`src/rtl/control_pkg.sv`:
```
// Shared definitions for the Mini SRC hardwired control unit:
// opcodes, ALU codes, state encoding, IR field layout and control word.
package control_pkg;

    localparam int OP_BITS = 5;

    localparam logic [4:0] OP_ADD  = 5'b00000;
    localparam logic [4:0] OP_SUB  = 5'b00001;
    localparam logic [4:0] OP_AND  = 5'b00010;
    localparam logic [4:0] OP_OR   = 5'b00011;
    localparam logic [4:0] OP_SHR  = 5'b00100;
    localparam logic [4:0] OP_SHRA = 5'b00101;
    localparam logic [4:0] OP_SHL  = 5'b00110;
    localparam logic [4:0] OP_ROR  = 5'b00111;
    localparam logic [4:0] OP_ROL  = 5'b01000;
    localparam logic [4:0] OP_ADDI = 5'b01001;
    localparam logic [4:0] OP_ANDI = 5'b01010;
    localparam logic [4:0] OP_ORI  = 5'b01011;
    localparam logic [4:0] OP_DIV  = 5'b01100;
    localparam logic [4:0] OP_MUL  = 5'b01101;
    localparam logic [4:0] OP_NEG  = 5'b01110;
    localparam logic [4:0] OP_NOT  = 5'b01111;
    localparam logic [4:0] OP_LD   = 5'b10000;
    localparam logic [4:0] OP_LDI  = 5'b10001;
    localparam logic [4:0] OP_ST   = 5'b10010;
    localparam logic [4:0] OP_JAL  = 5'b10011;
    localparam logic [4:0] OP_JR   = 5'b10100;
    localparam logic [4:0] OP_BR   = 5'b10101;
    localparam logic [4:0] OP_IN   = 5'b10110;
    localparam logic [4:0] OP_OUT  = 5'b10111;
    localparam logic [4:0] OP_MFHI = 5'b11000;
    localparam logic [4:0] OP_MFLO = 5'b11001;
    localparam logic [4:0] OP_NOP  = 5'b11010;
    localparam logic [4:0] OP_HALT = 5'b11011;

    localparam logic [4:0] ALU_ADD = OP_ADD;
    localparam logic [4:0] ALU_AND = OP_AND;
    localparam logic [4:0] ALU_OR  = OP_OR;

    typedef enum logic [3:0] {
        S_RESET, S_T0, S_T1, S_T2, S_T3,
        S_T4, S_T5, S_T6, S_T7, S_HALT
    } state_t;

    typedef enum logic [3:0] {
        C_RTYPE, C_IMM, C_MULDIV, C_NEGNOT,
        C_LD, C_LDI, C_ST, C_BR,
        C_JR, C_JAL, C_IN, C_OUT,
        C_MFHI, C_MFLO, C_NOP, C_HALT
    } op_class_t;

    typedef struct packed {
        logic       run;
        logic       clear;
        logic [4:0] alu_op;
        logic       inc_pc;
        logic       hi_out;
        logic       lo_out;
        logic       zhi_out;
        logic       zlo_out;
        logic       pc_out;
        logic       mdr_out;
        logic       inport_out;
        logic       c_out;
        logic       ba_out;
        logic       r_out;
        logic       mar_in;
        logic       z_in;
        logic       pc_in;
        logic       mdr_in;
        logic       ir_in;
        logic       y_in;
        logic       hi_in;
        logic       lo_in;
        logic       con_in;
        logic       outport_in;
        logic       r_in;
        logic       gra;
        logic       grb;
        logic       grc;
        logic       mem_read;
        logic       mem_write;
    } ctrl_t;

    function automatic op_class_t classify(input logic [4:0] op);
        op_class_t c;
        unique case (1'b1)
            op <= OP_ROL:                          c = C_RTYPE;
            op inside {OP_ADDI, OP_ANDI, OP_ORI}:  c = C_IMM;
            op inside {OP_MUL, OP_DIV}:            c = C_MULDIV;
            op inside {OP_NEG, OP_NOT}:            c = C_NEGNOT;
            op == OP_LD:                           c = C_LD;
            op == OP_LDI:                          c = C_LDI;
            op == OP_ST:                           c = C_ST;
            op == OP_BR:                           c = C_BR;
            op == OP_JR:                           c = C_JR;
            op == OP_JAL:                          c = C_JAL;
            op == OP_IN:                           c = C_IN;
            op == OP_OUT:                          c = C_OUT;
            op == OP_MFHI:                         c = C_MFHI;
            op == OP_MFLO:                         c = C_MFLO;
            op == OP_HALT:                         c = C_HALT;
            default:                               c = C_NOP;
        endcase
        return c;
    endfunction

    // Final execute step of each instruction class.
    function automatic state_t last_step(input op_class_t c);
        state_t s;
        case (c)
            C_RTYPE, C_IMM, C_LDI: s = S_T5;
            C_MULDIV, C_BR:        s = S_T6;
            C_NEGNOT, C_JAL:       s = S_T4;
            C_LD, C_ST:            s = S_T7;
            default:               s = S_T3;
        endcase
        return s;
    endfunction

    function automatic logic [4:0] alu_code(input logic [4:0] op);
        logic [4:0] a;
        case (op)
            OP_ADDI: a = ALU_ADD;
            OP_ANDI: a = ALU_AND;
            OP_ORI:  a = ALU_OR;
            default: a = op;
        endcase
        return a;
    endfunction

endpackage

```
`src/rtl/control_decode.sv`:
```
// Moore output decoder: maps the current step and opcode class to
// the full datapath control word.
module control_decode
    import control_pkg::*;
(
    input  state_t     state,
    input  logic [4:0] opcode,
    input  logic       con_ff_bit,
    output ctrl_t      ctrl
);

    op_class_t cls;

    assign cls = classify(opcode);

    always_comb begin
        ctrl = '0;
        unique case (state)
            S_RESET: ctrl.clear = 1'b1;
            S_HALT: ctrl.run = 1'b0;
            S_T0: begin
                ctrl.run    = 1'b1;
                ctrl.pc_out = 1'b1;
                ctrl.mar_in = 1'b1;
                ctrl.inc_pc = 1'b1;
                ctrl.z_in   = 1'b1;
                ctrl.alu_op = ALU_ADD;
            end
            S_T1: begin
                ctrl.run      = 1'b1;
                ctrl.zlo_out  = 1'b1;
                ctrl.pc_in    = 1'b1;
                ctrl.mem_read = 1'b1;
                ctrl.mdr_in   = 1'b1;
            end
            S_T2: begin
                ctrl.run     = 1'b1;
                ctrl.mdr_out = 1'b1;
                ctrl.ir_in   = 1'b1;
            end
            default: begin
                ctrl.run = 1'b1;
                case (cls)
                    C_RTYPE, C_IMM: begin
                        case (state)
                            S_T3: begin
                                ctrl.grb   = 1'b1;
                                ctrl.r_out = 1'b1;
                                ctrl.y_in  = 1'b1;
                            end
                            S_T4: begin
                                ctrl.z_in   = 1'b1;
                                ctrl.alu_op = alu_code(opcode);
                                if (cls == C_IMM) begin
                                    ctrl.c_out = 1'b1;
                                end else begin
                                    ctrl.grc   = 1'b1;
                                    ctrl.r_out = 1'b1;
                                end
                            end
                            S_T5: begin
                                ctrl.zlo_out = 1'b1;
                                ctrl.gra     = 1'b1;
                                ctrl.r_in    = 1'b1;
                            end
                            default: ctrl.run = 1'b1;
                        endcase
                    end
                    C_MULDIV: begin
                        case (state)
                            S_T3: begin
                                ctrl.gra   = 1'b1;
                                ctrl.r_out = 1'b1;
                                ctrl.y_in  = 1'b1;
                            end
                            S_T4: begin
                                ctrl.grb    = 1'b1;
                                ctrl.r_out  = 1'b1;
                                ctrl.z_in   = 1'b1;
                                ctrl.alu_op = opcode;
                            end
                            S_T5: begin
                                ctrl.zlo_out = 1'b1;
                                ctrl.lo_in   = 1'b1;
                            end
                            S_T6: begin
                                ctrl.zhi_out = 1'b1;
                                ctrl.hi_in   = 1'b1;
                            end
                            default: ctrl.run = 1'b1;
                        endcase
                    end
                    C_NEGNOT: begin
                        if (state == S_T3) begin
                            ctrl.grb    = 1'b1;
                            ctrl.r_out  = 1'b1;
                            ctrl.z_in   = 1'b1;
                            ctrl.alu_op = opcode;
                        end else if (state == S_T4) begin
                            ctrl.zlo_out = 1'b1;
                            ctrl.gra     = 1'b1;
                            ctrl.r_in    = 1'b1;
                        end
                    end
                    C_LD, C_LDI, C_ST: begin
                        case (state)
                            S_T3: begin
                                ctrl.grb    = 1'b1;
                                ctrl.ba_out = 1'b1;
                                ctrl.y_in   = 1'b1;
                            end
                            S_T4: begin
                                ctrl.c_out  = 1'b1;
                                ctrl.z_in   = 1'b1;
                                ctrl.alu_op = ALU_ADD;
                            end
                            S_T5: begin
                                ctrl.zlo_out = 1'b1;
                                ctrl.mar_in  = (cls != C_LDI);
                                ctrl.gra     = (cls == C_LDI);
                                ctrl.r_in    = (cls == C_LDI);
                            end
                            S_T6: begin
                                ctrl.mem_read = (cls == C_LD);
                                ctrl.gra      = (cls == C_ST);
                                ctrl.r_out    = (cls == C_ST);
                                ctrl.mdr_in   = 1'b1;
                            end
                            S_T7: begin
                                ctrl.mdr_out   = (cls == C_LD);
                                ctrl.gra       = (cls == C_LD);
                                ctrl.r_in      = (cls == C_LD);
                                ctrl.mem_write = (cls == C_ST);
                            end
                            default: ctrl.run = 1'b1;
                        endcase
                    end
                    C_BR: begin
                        case (state)
                            S_T3: begin
                                ctrl.gra    = 1'b1;
                                ctrl.r_out  = 1'b1;
                                ctrl.con_in = 1'b1;
                            end
                            S_T4: begin
                                ctrl.pc_out = 1'b1;
                                ctrl.y_in   = 1'b1;
                            end
                            S_T5: begin
                                ctrl.c_out  = 1'b1;
                                ctrl.z_in   = 1'b1;
                                ctrl.alu_op = ALU_ADD;
                            end
                            S_T6: begin
                                ctrl.zlo_out = 1'b1;
                                ctrl.pc_in   = con_ff_bit;
                            end
                            default: ctrl.run = 1'b1;
                        endcase
                    end
                    C_JR: begin
                        ctrl.gra   = 1'b1;
                        ctrl.r_out = 1'b1;
                        ctrl.pc_in = 1'b1;
                    end
                    C_JAL: begin
                        // Link first (Rb <- PC), then jump to Ra.
                        if (state == S_T3) begin
                            ctrl.pc_out = 1'b1;
                            ctrl.grb    = 1'b1;
                            ctrl.r_in   = 1'b1;
                        end else begin
                            ctrl.gra   = 1'b1;
                            ctrl.r_out = 1'b1;
                            ctrl.pc_in = 1'b1;
                        end
                    end
                    C_IN: begin
                        ctrl.inport_out = 1'b1;
                        ctrl.gra        = 1'b1;
                        ctrl.r_in       = 1'b1;
                    end
                    C_OUT: begin
                        ctrl.gra        = 1'b1;
                        ctrl.r_out      = 1'b1;
                        ctrl.outport_in = 1'b1;
                    end
                    C_MFHI, C_MFLO: begin
                        ctrl.hi_out = (cls == C_MFHI);
                        ctrl.lo_out = (cls == C_MFLO);
                        ctrl.gra    = 1'b1;
                        ctrl.r_in   = 1'b1;
                    end
                    default: ctrl.run = 1'b1;
                endcase
            end
        endcase
    end

endmodule

```
`src/rtl/control.sv`:
```
// Mini SRC control unit top: step register, stop latch and
// mapping of the decoded control word onto the datapath strobes.
module control
    import control_pkg::*;
#(
    parameter int DATA_WIDTH = 32
) (
    input  logic                  clk,
    input  logic                  reset,
    input  logic                  stop,
    input  logic                  Interupts,
    input  logic [DATA_WIDTH-1:0] IR,
    input  logic                  con_ff_bit,
    output logic                  run,
    output logic                  clear,
    output logic [4:0]            ALU_opcode,
    output logic                  IncPC,
    output logic                  HIout,
    output logic                  LOout,
    output logic                  Zhi_out,
    output logic                  Zlo_out,
    output logic                  PCout,
    output logic                  MDRout,
    output logic                  Inport_out,
    output logic                  Cout,
    output logic                  BAout,
    output logic                  Rout,
    output logic                  MARin,
    output logic                  Zin,
    output logic                  PCin,
    output logic                  MDRin,
    output logic                  IRin,
    output logic                  Yin,
    output logic                  HIin,
    output logic                  LOin,
    output logic                  CONin,
    output logic                  outport_in,
    output logic                  Rin,
    output logic                  Gra,
    output logic                  Grb,
    output logic                  Grc,
    output logic                  Mem_Read,
    output logic                  Mem_Write,
    output logic                  Mem_enable512x32
);

    state_t     state;
    state_t     state_n;
    logic       stop_seen;
    logic       stop_seen_n;
    logic       stop_now;
    logic [4:0] opcode;
    op_class_t  cls;
    state_t     last;
    ctrl_t      ctrl;
    logic       unused_inputs;

    assign opcode        = IR[DATA_WIDTH-1 -: OP_BITS];
    assign cls           = classify(opcode);
    assign last          = last_step(cls);
    assign stop_now      = stop_seen | stop;
    assign unused_inputs = ^{Interupts, IR[DATA_WIDTH-OP_BITS-1:0]};

    always_comb begin
        state_n     = state;
        stop_seen_n = stop_seen;
        unique case (state)
            S_RESET: state_n = S_T0;
            S_HALT:  state_n = S_HALT;
            default: begin
                if (state == S_T3 && cls == C_HALT) begin
                    state_n = S_HALT;
                end else if (state == last) begin
                    state_n = stop_now ? S_HALT : S_T0;
                end else begin
                    state_n = state_t'(state + 4'd1);
                end
                // A stop seen anywhere in the instruction is held until it ends.
                stop_seen_n = (state_n == S_T0) ? 1'b0 : stop_now;
            end
        endcase
    end

    always_ff @(posedge clk) begin
        if (reset) begin
            state     <= S_RESET;
            stop_seen <= 1'b0;
        end else begin
            state     <= state_n;
            stop_seen <= stop_seen_n;
        end
    end

    control_decode u_decode (
        .state      (state),
        .opcode     (opcode),
        .con_ff_bit (con_ff_bit),
        .ctrl       (ctrl)
    );

    assign run              = ctrl.run;
    assign clear            = ctrl.clear;
    assign ALU_opcode       = ctrl.alu_op;
    assign IncPC            = ctrl.inc_pc;
    assign HIout            = ctrl.hi_out;
    assign LOout            = ctrl.lo_out;
    assign Zhi_out          = ctrl.zhi_out;
    assign Zlo_out          = ctrl.zlo_out;
    assign PCout            = ctrl.pc_out;
    assign MDRout           = ctrl.mdr_out;
    assign Inport_out       = ctrl.inport_out;
    assign Cout             = ctrl.c_out;
    assign BAout            = ctrl.ba_out;
    assign Rout             = ctrl.r_out;
    assign MARin            = ctrl.mar_in;
    assign Zin              = ctrl.z_in;
    assign PCin             = ctrl.pc_in;
    assign MDRin            = ctrl.mdr_in;
    assign IRin             = ctrl.ir_in;
    assign Yin              = ctrl.y_in;
    assign HIin             = ctrl.hi_in;
    assign LOin             = ctrl.lo_in;
    assign CONin            = ctrl.con_in;
    assign outport_in       = ctrl.outport_in;
    assign Rin              = ctrl.r_in;
    assign Gra              = ctrl.gra;
    assign Grb              = ctrl.grb;
    assign Grc              = ctrl.grc;
    assign Mem_Read         = ctrl.mem_read;
    assign Mem_Write        = ctrl.mem_write;
    assign Mem_enable512x32 = ctrl.mem_read | ctrl.mem_write;

endmodule

```
`config.mk`:
```
export PLATFORM = asap7
export DESIGN_NAME = control
export DESIGN_NICKNAME = d
export VERILOG_FILES = /design/src/rtl/control_pkg.sv /design/src/rtl/control_decode.sv /design/src/rtl/control.sv
export SDC_FILE = /design/constraint.sdc
export NUM_CORES = 1
export LEC_CHECK = 0
export ABC_AREA = 1
export BUFFER_PORTS_ARGS = -buffer_cell BUFx3_ASAP7_75t_R
export CORE_MARGIN = 0.75
export CORE_UTILIZATION = 33
export CORNER = BC
export CTS_CLUSTER_SIZE = 8
export DETAILED_ROUTE_END_ITERATION = 6
export SLEW_MARGIN = 20
export SYNTH_ARGS = -nofsm -noshare
export SYNTH_HDL_FRONTEND = slang
export SYNTH_SLANG_ARGS = --single-unit
```
`constraint.sdc`:
```
# times in ps, capacitances in fF
create_clock -name clk -period 660 [get_ports clk]
set_input_delay 165 -clock clk [delete_from_list [all_inputs] [get_ports clk]]
set_output_delay 165 -clock clk [all_outputs]
set_load 2 [all_outputs]
```
==> flow_metrics.env <==
export IMPL_post_synth_most_frequent_cells="INVx1_ASAP7_75t_R, AND2x2_ASAP7_75t_R, AND3x1_ASAP7_75t_R, NOR2x1_ASAP7_75t_R"
export IMPL_core_area_um2=58.0
export IMPL_detail_routed_net_length_per_standard_cell_um=1.50
export IMPL_finalCritPeriodShare_pct=78.0
export IMPL_hold_buffers=0
export IMPL_synth_yosys_seq_area_share_pct=7.42
export IMPL_post_route_cells_drive_above_1_share_pct=45.5
export IMPL_post_synth_cell_area_avg_um2=0.101
export IMPL_crit_path_max_incr_delay_ps=26
export IMPL_clkSinkCount=5
export IMPL_outcome="finished clean"
export IMPL_timing_critical_path_required_ps=495
export IMPL_vdd_ir_drop_worst_v=0.000433
export IMPL_cts_max_level=1
export IMPL_post_synth_top_area_cell="AND2x2_ASAP7_75t_R"
export IMPL_via_count_of_the_first_global_routing_pass=1685
export IMPL_num_antenna_cells=0
export IMPL_most_used_flip_flop_cell_after_synthesis="DFFHQNx1_ASAP7_75t_R"
export IMPL_synth_compound_area_share_pct=29.2
export IMPL_endpoint_kind="primary output"
export IMPL_max_cap_viol_count=0
export IMPL_clk_insertion_delay_late_ps=26
export IMPL_tns_ps=0
export IMPL_port_buffers=42
export IMPL_async_reset_ff_share_pct=0
export IMPL_m4RoutedLength_um=21
export IMPL_antenna_left=0
export IMPL_gp_congestion=0.557
export IMPL_layout_min_cycle_time_ps=515
export IMPL_tritoncts="done"
export IMPL_synth_distinct_cells=34
export IMPL_fp_dieArea_um2=84.9
export IMPL_route_vias_total=1703
export IMPL_drc=0
export IMPL_ys_top_cells_by_area="AND2x2_ASAP7_75t_R, AOI21x1_ASAP7_75t_R, DFFHQNx1_ASAP7_75t_R"
export IMPL_synth_comb_area_leader="simple AND/OR/NAND/NOR gates"
export IMPL_syn_inst=194
export IMPL_register_area_um2=1.46
export IMPL_synth_seq_cells=5
export IMPL_cell_family_contributing_the_most_delay_on_the_critical_path="simple AND/OR/NAND/NOR gates"
export IMPL_finalNonFillerCells=289
export IMPL_postSynthNetCount=231
export IMPL_synthesis_yosys_warnings=1
export IMPL_layout_area_overhead_vs_synth_pct=24.6
export IMPL_rsz0062_at_grt="no"
export IMPL_die_h_um=9.21
export IMPL_setup_viol=0
export IMPL_floorplan_die_width_um=9.21
export IMPL_synth_area_um2=19.6
export IMPL_dpl_hpwl_um=387
export IMPL_finClkSkew_ps=1.08
export IMPL_slew_headroom_pct=85.3
export IMPL_clkTransAtPathRegs_ps=9
export IMPL_multi_input_area_um2=15.6
export IMPL_fp_row_count=28
export IMPL_wirelength_um=434
export IMPL_vias_per_cell=5.89
export IMPL_slew_viol_final=0
export IMPL_drt_initial_drc_count=19
export IMPL_cts_root_to_sink_buffers=2
export IMPL_total_power_uw=60.4
export IMPL_synthMostInstantiatedCell="INVx1_ASAP7_75t_R"
export IMPL_global_route_usage_total_pct=6.49
export IMPL_finalHoldViolations=0
export IMPL_io_pins=72
export IMPL_ctsRootBufferMaster="BUFx2_ASAP7_75t_R"
export IMPL_power_per_cell_area_nw_per_um2=2470
export IMPL_worst_path_max_fanout=8
export IMPL_postCtsResizedCells=0
export IMPL_power_leakage_uw=0.0173
export IMPL_synth_simple_gate_area_share_pct=49.5
export IMPL_start_util_pct=33.9
export IMPL_cp_slowest_cell="AND3x1_ASAP7_75t_R"
export IMPL_yosysTopAreaCellShare_pct=11.1
export IMPL_drt_pass1_iter_count=4
export IMPL_cts_repair_timing_setup_buffer_count=0
export IMPL_design_final_nets=271
export IMPL_post_synth_fa_ha_maj_area_fraction_pct=0
export IMPL_numPlacedInstances=285
export IMPL_cts_made_buffers=3
export IMPL_globalRouteOverflowTotal=0
export IMPL_worst_endpoint_arrival_ps=350
export IMPL_largest_net_degree_at_the_start_of_global_routing=9
export IMPL_num_fill_cells=351
export IMPL_worstMarginPinSlew_ps=46.9
export IMPL_m2_length_um=178
export IMPL_critical_path_n_buffers_inverters=4
export IMPL_critPathKind="in -> out"
export IMPL_crit_path_cell_trace="BUFx3 > INVx4 > NOR2x2 > NAND2x2 > NOR2x1 > INVx1 > AND3x1 > AOI21x1 > AND3x1 > NOR2x1 > AOI21x1 > BUFx3"
export IMPL_nature_of_the_critical_path_startpoint="input port"
export IMPL_min_path_type="reg -> reg"
export IMPL_highest_clock_rate_mhz=1940
export IMPL_dr_wl_m3_um=217
export IMPL_synthXorXnorAreaFrac_pct=0.817
export IMPL_first_pass_grt_wire_length_um=742
==> cell type report <==
type                       count  area share, %
sequential                     5           5.96
clock buffer                   4           1.19
tie                            1          0.179
tap                           56           6.67
timing repair buffer          42           15.0
inverter                      34           7.15
multi-input combinational    147           63.8
==> final timing paths <==
| path | start | end | slack [ps] | cells past startpoint |
|---|---|---|---|---|
| hold reg to reg | stop_seen | stop_seen | 46 | 2 |
| hold / removal | stop_seen | stop_seen | 46 | 2 |
| setup / recovery | IR[31] | Gra | 145 | 12 |
| setup reg to reg | state[2] | state[0] | 468 | 9 |
==> cell usage in the layout, fill, tap and decap left out, types with 4 or more instances in the layout <==
cell type              n
NAND2x2_ASAP7_75t_R   10
BUFx2_ASAP7_75t_R      4
NAND2x1_ASAP7_75t_R   13
BUFx3_ASAP7_75t_R     42
OAI21x1_ASAP7_75t_R    9
AO21x1_ASAP7_75t_R    14
AND3x1_ASAP7_75t_R    16
AND2x2_ASAP7_75t_R    25
INVx1_ASAP7_75t_R     26
DFFHQNx1_ASAP7_75t_R   5
NOR2x2_ASAP7_75t_R     9
AOI21x1_ASAP7_75t_R   14
NOR2x1_ASAP7_75t_R    16
==> flip-flops by register name, indices dropped and copies added, names as in the netlist <==
signal     flops
state          4
stop_seen      1
==> power by group <==
part	total (uW)	switching, uW	internal [uW]
combinational	34.3	20.6	13.6
clock	12.5	4.61	7.93
sequential	13.6	1.05	12.5
total	60.4	26.3	34.1
==> cell families (layout without fill, tap and decap cells) <==
group | count (synthesis) | in the layout
XOR/XNOR | 1 | 1
buffers and inverters | 41 | 80
AO/OA/AOI/OAI | 50 | 50
AND/OR/NAND/NOR | 96 | 96
flip-flops | 5 | 5
other | 1 | 1
==> worst min-delay path, delay by kind of cell (launching register included) <==
| kind | cells | cell delay (ps) |
|---|---|---|
| AOI/OAI and AO/OA | 1 | 16 |
| DFF | 1 | 34 |
| buffers and inverters | 1 | 7 |
==> per-layer routing <==
layer  GRT usage [%]  share of wire [%]  vias to the layer above
M1                 -                  -                      705
M2              14.6                 41                      885
M3              13.7                 50                       82
M4             0.952                4.8                       31
M5              1.75                3.7                        0
M6                 0                  0                        0
M7                 0                  0                        -
==> stage by stage <==
| step | worst slack [ps] | instance area [um^2] | util (%) | hold WS [ps] |
|---|---|---|---|---|
| 3_3_place_gp | 149 | 24.2 | 41.7 | 45.0 |
| 3_5_place_dp | 147 | 24.2 | 41.7 | 45.8 |
| 6_report | 145 | 24.5 | 42.2 | 45.6 |
| 4_1_cts | 146 | 24.5 | 42.2 | 46.0 |
| 5_1_grt | 137 | 24.5 | 42.2 | 48.3 |
| 2_1_floorplan | 182 | 19.6 | - | 43.5 |
Note: power is estimated with default switching activity, not from simulation.
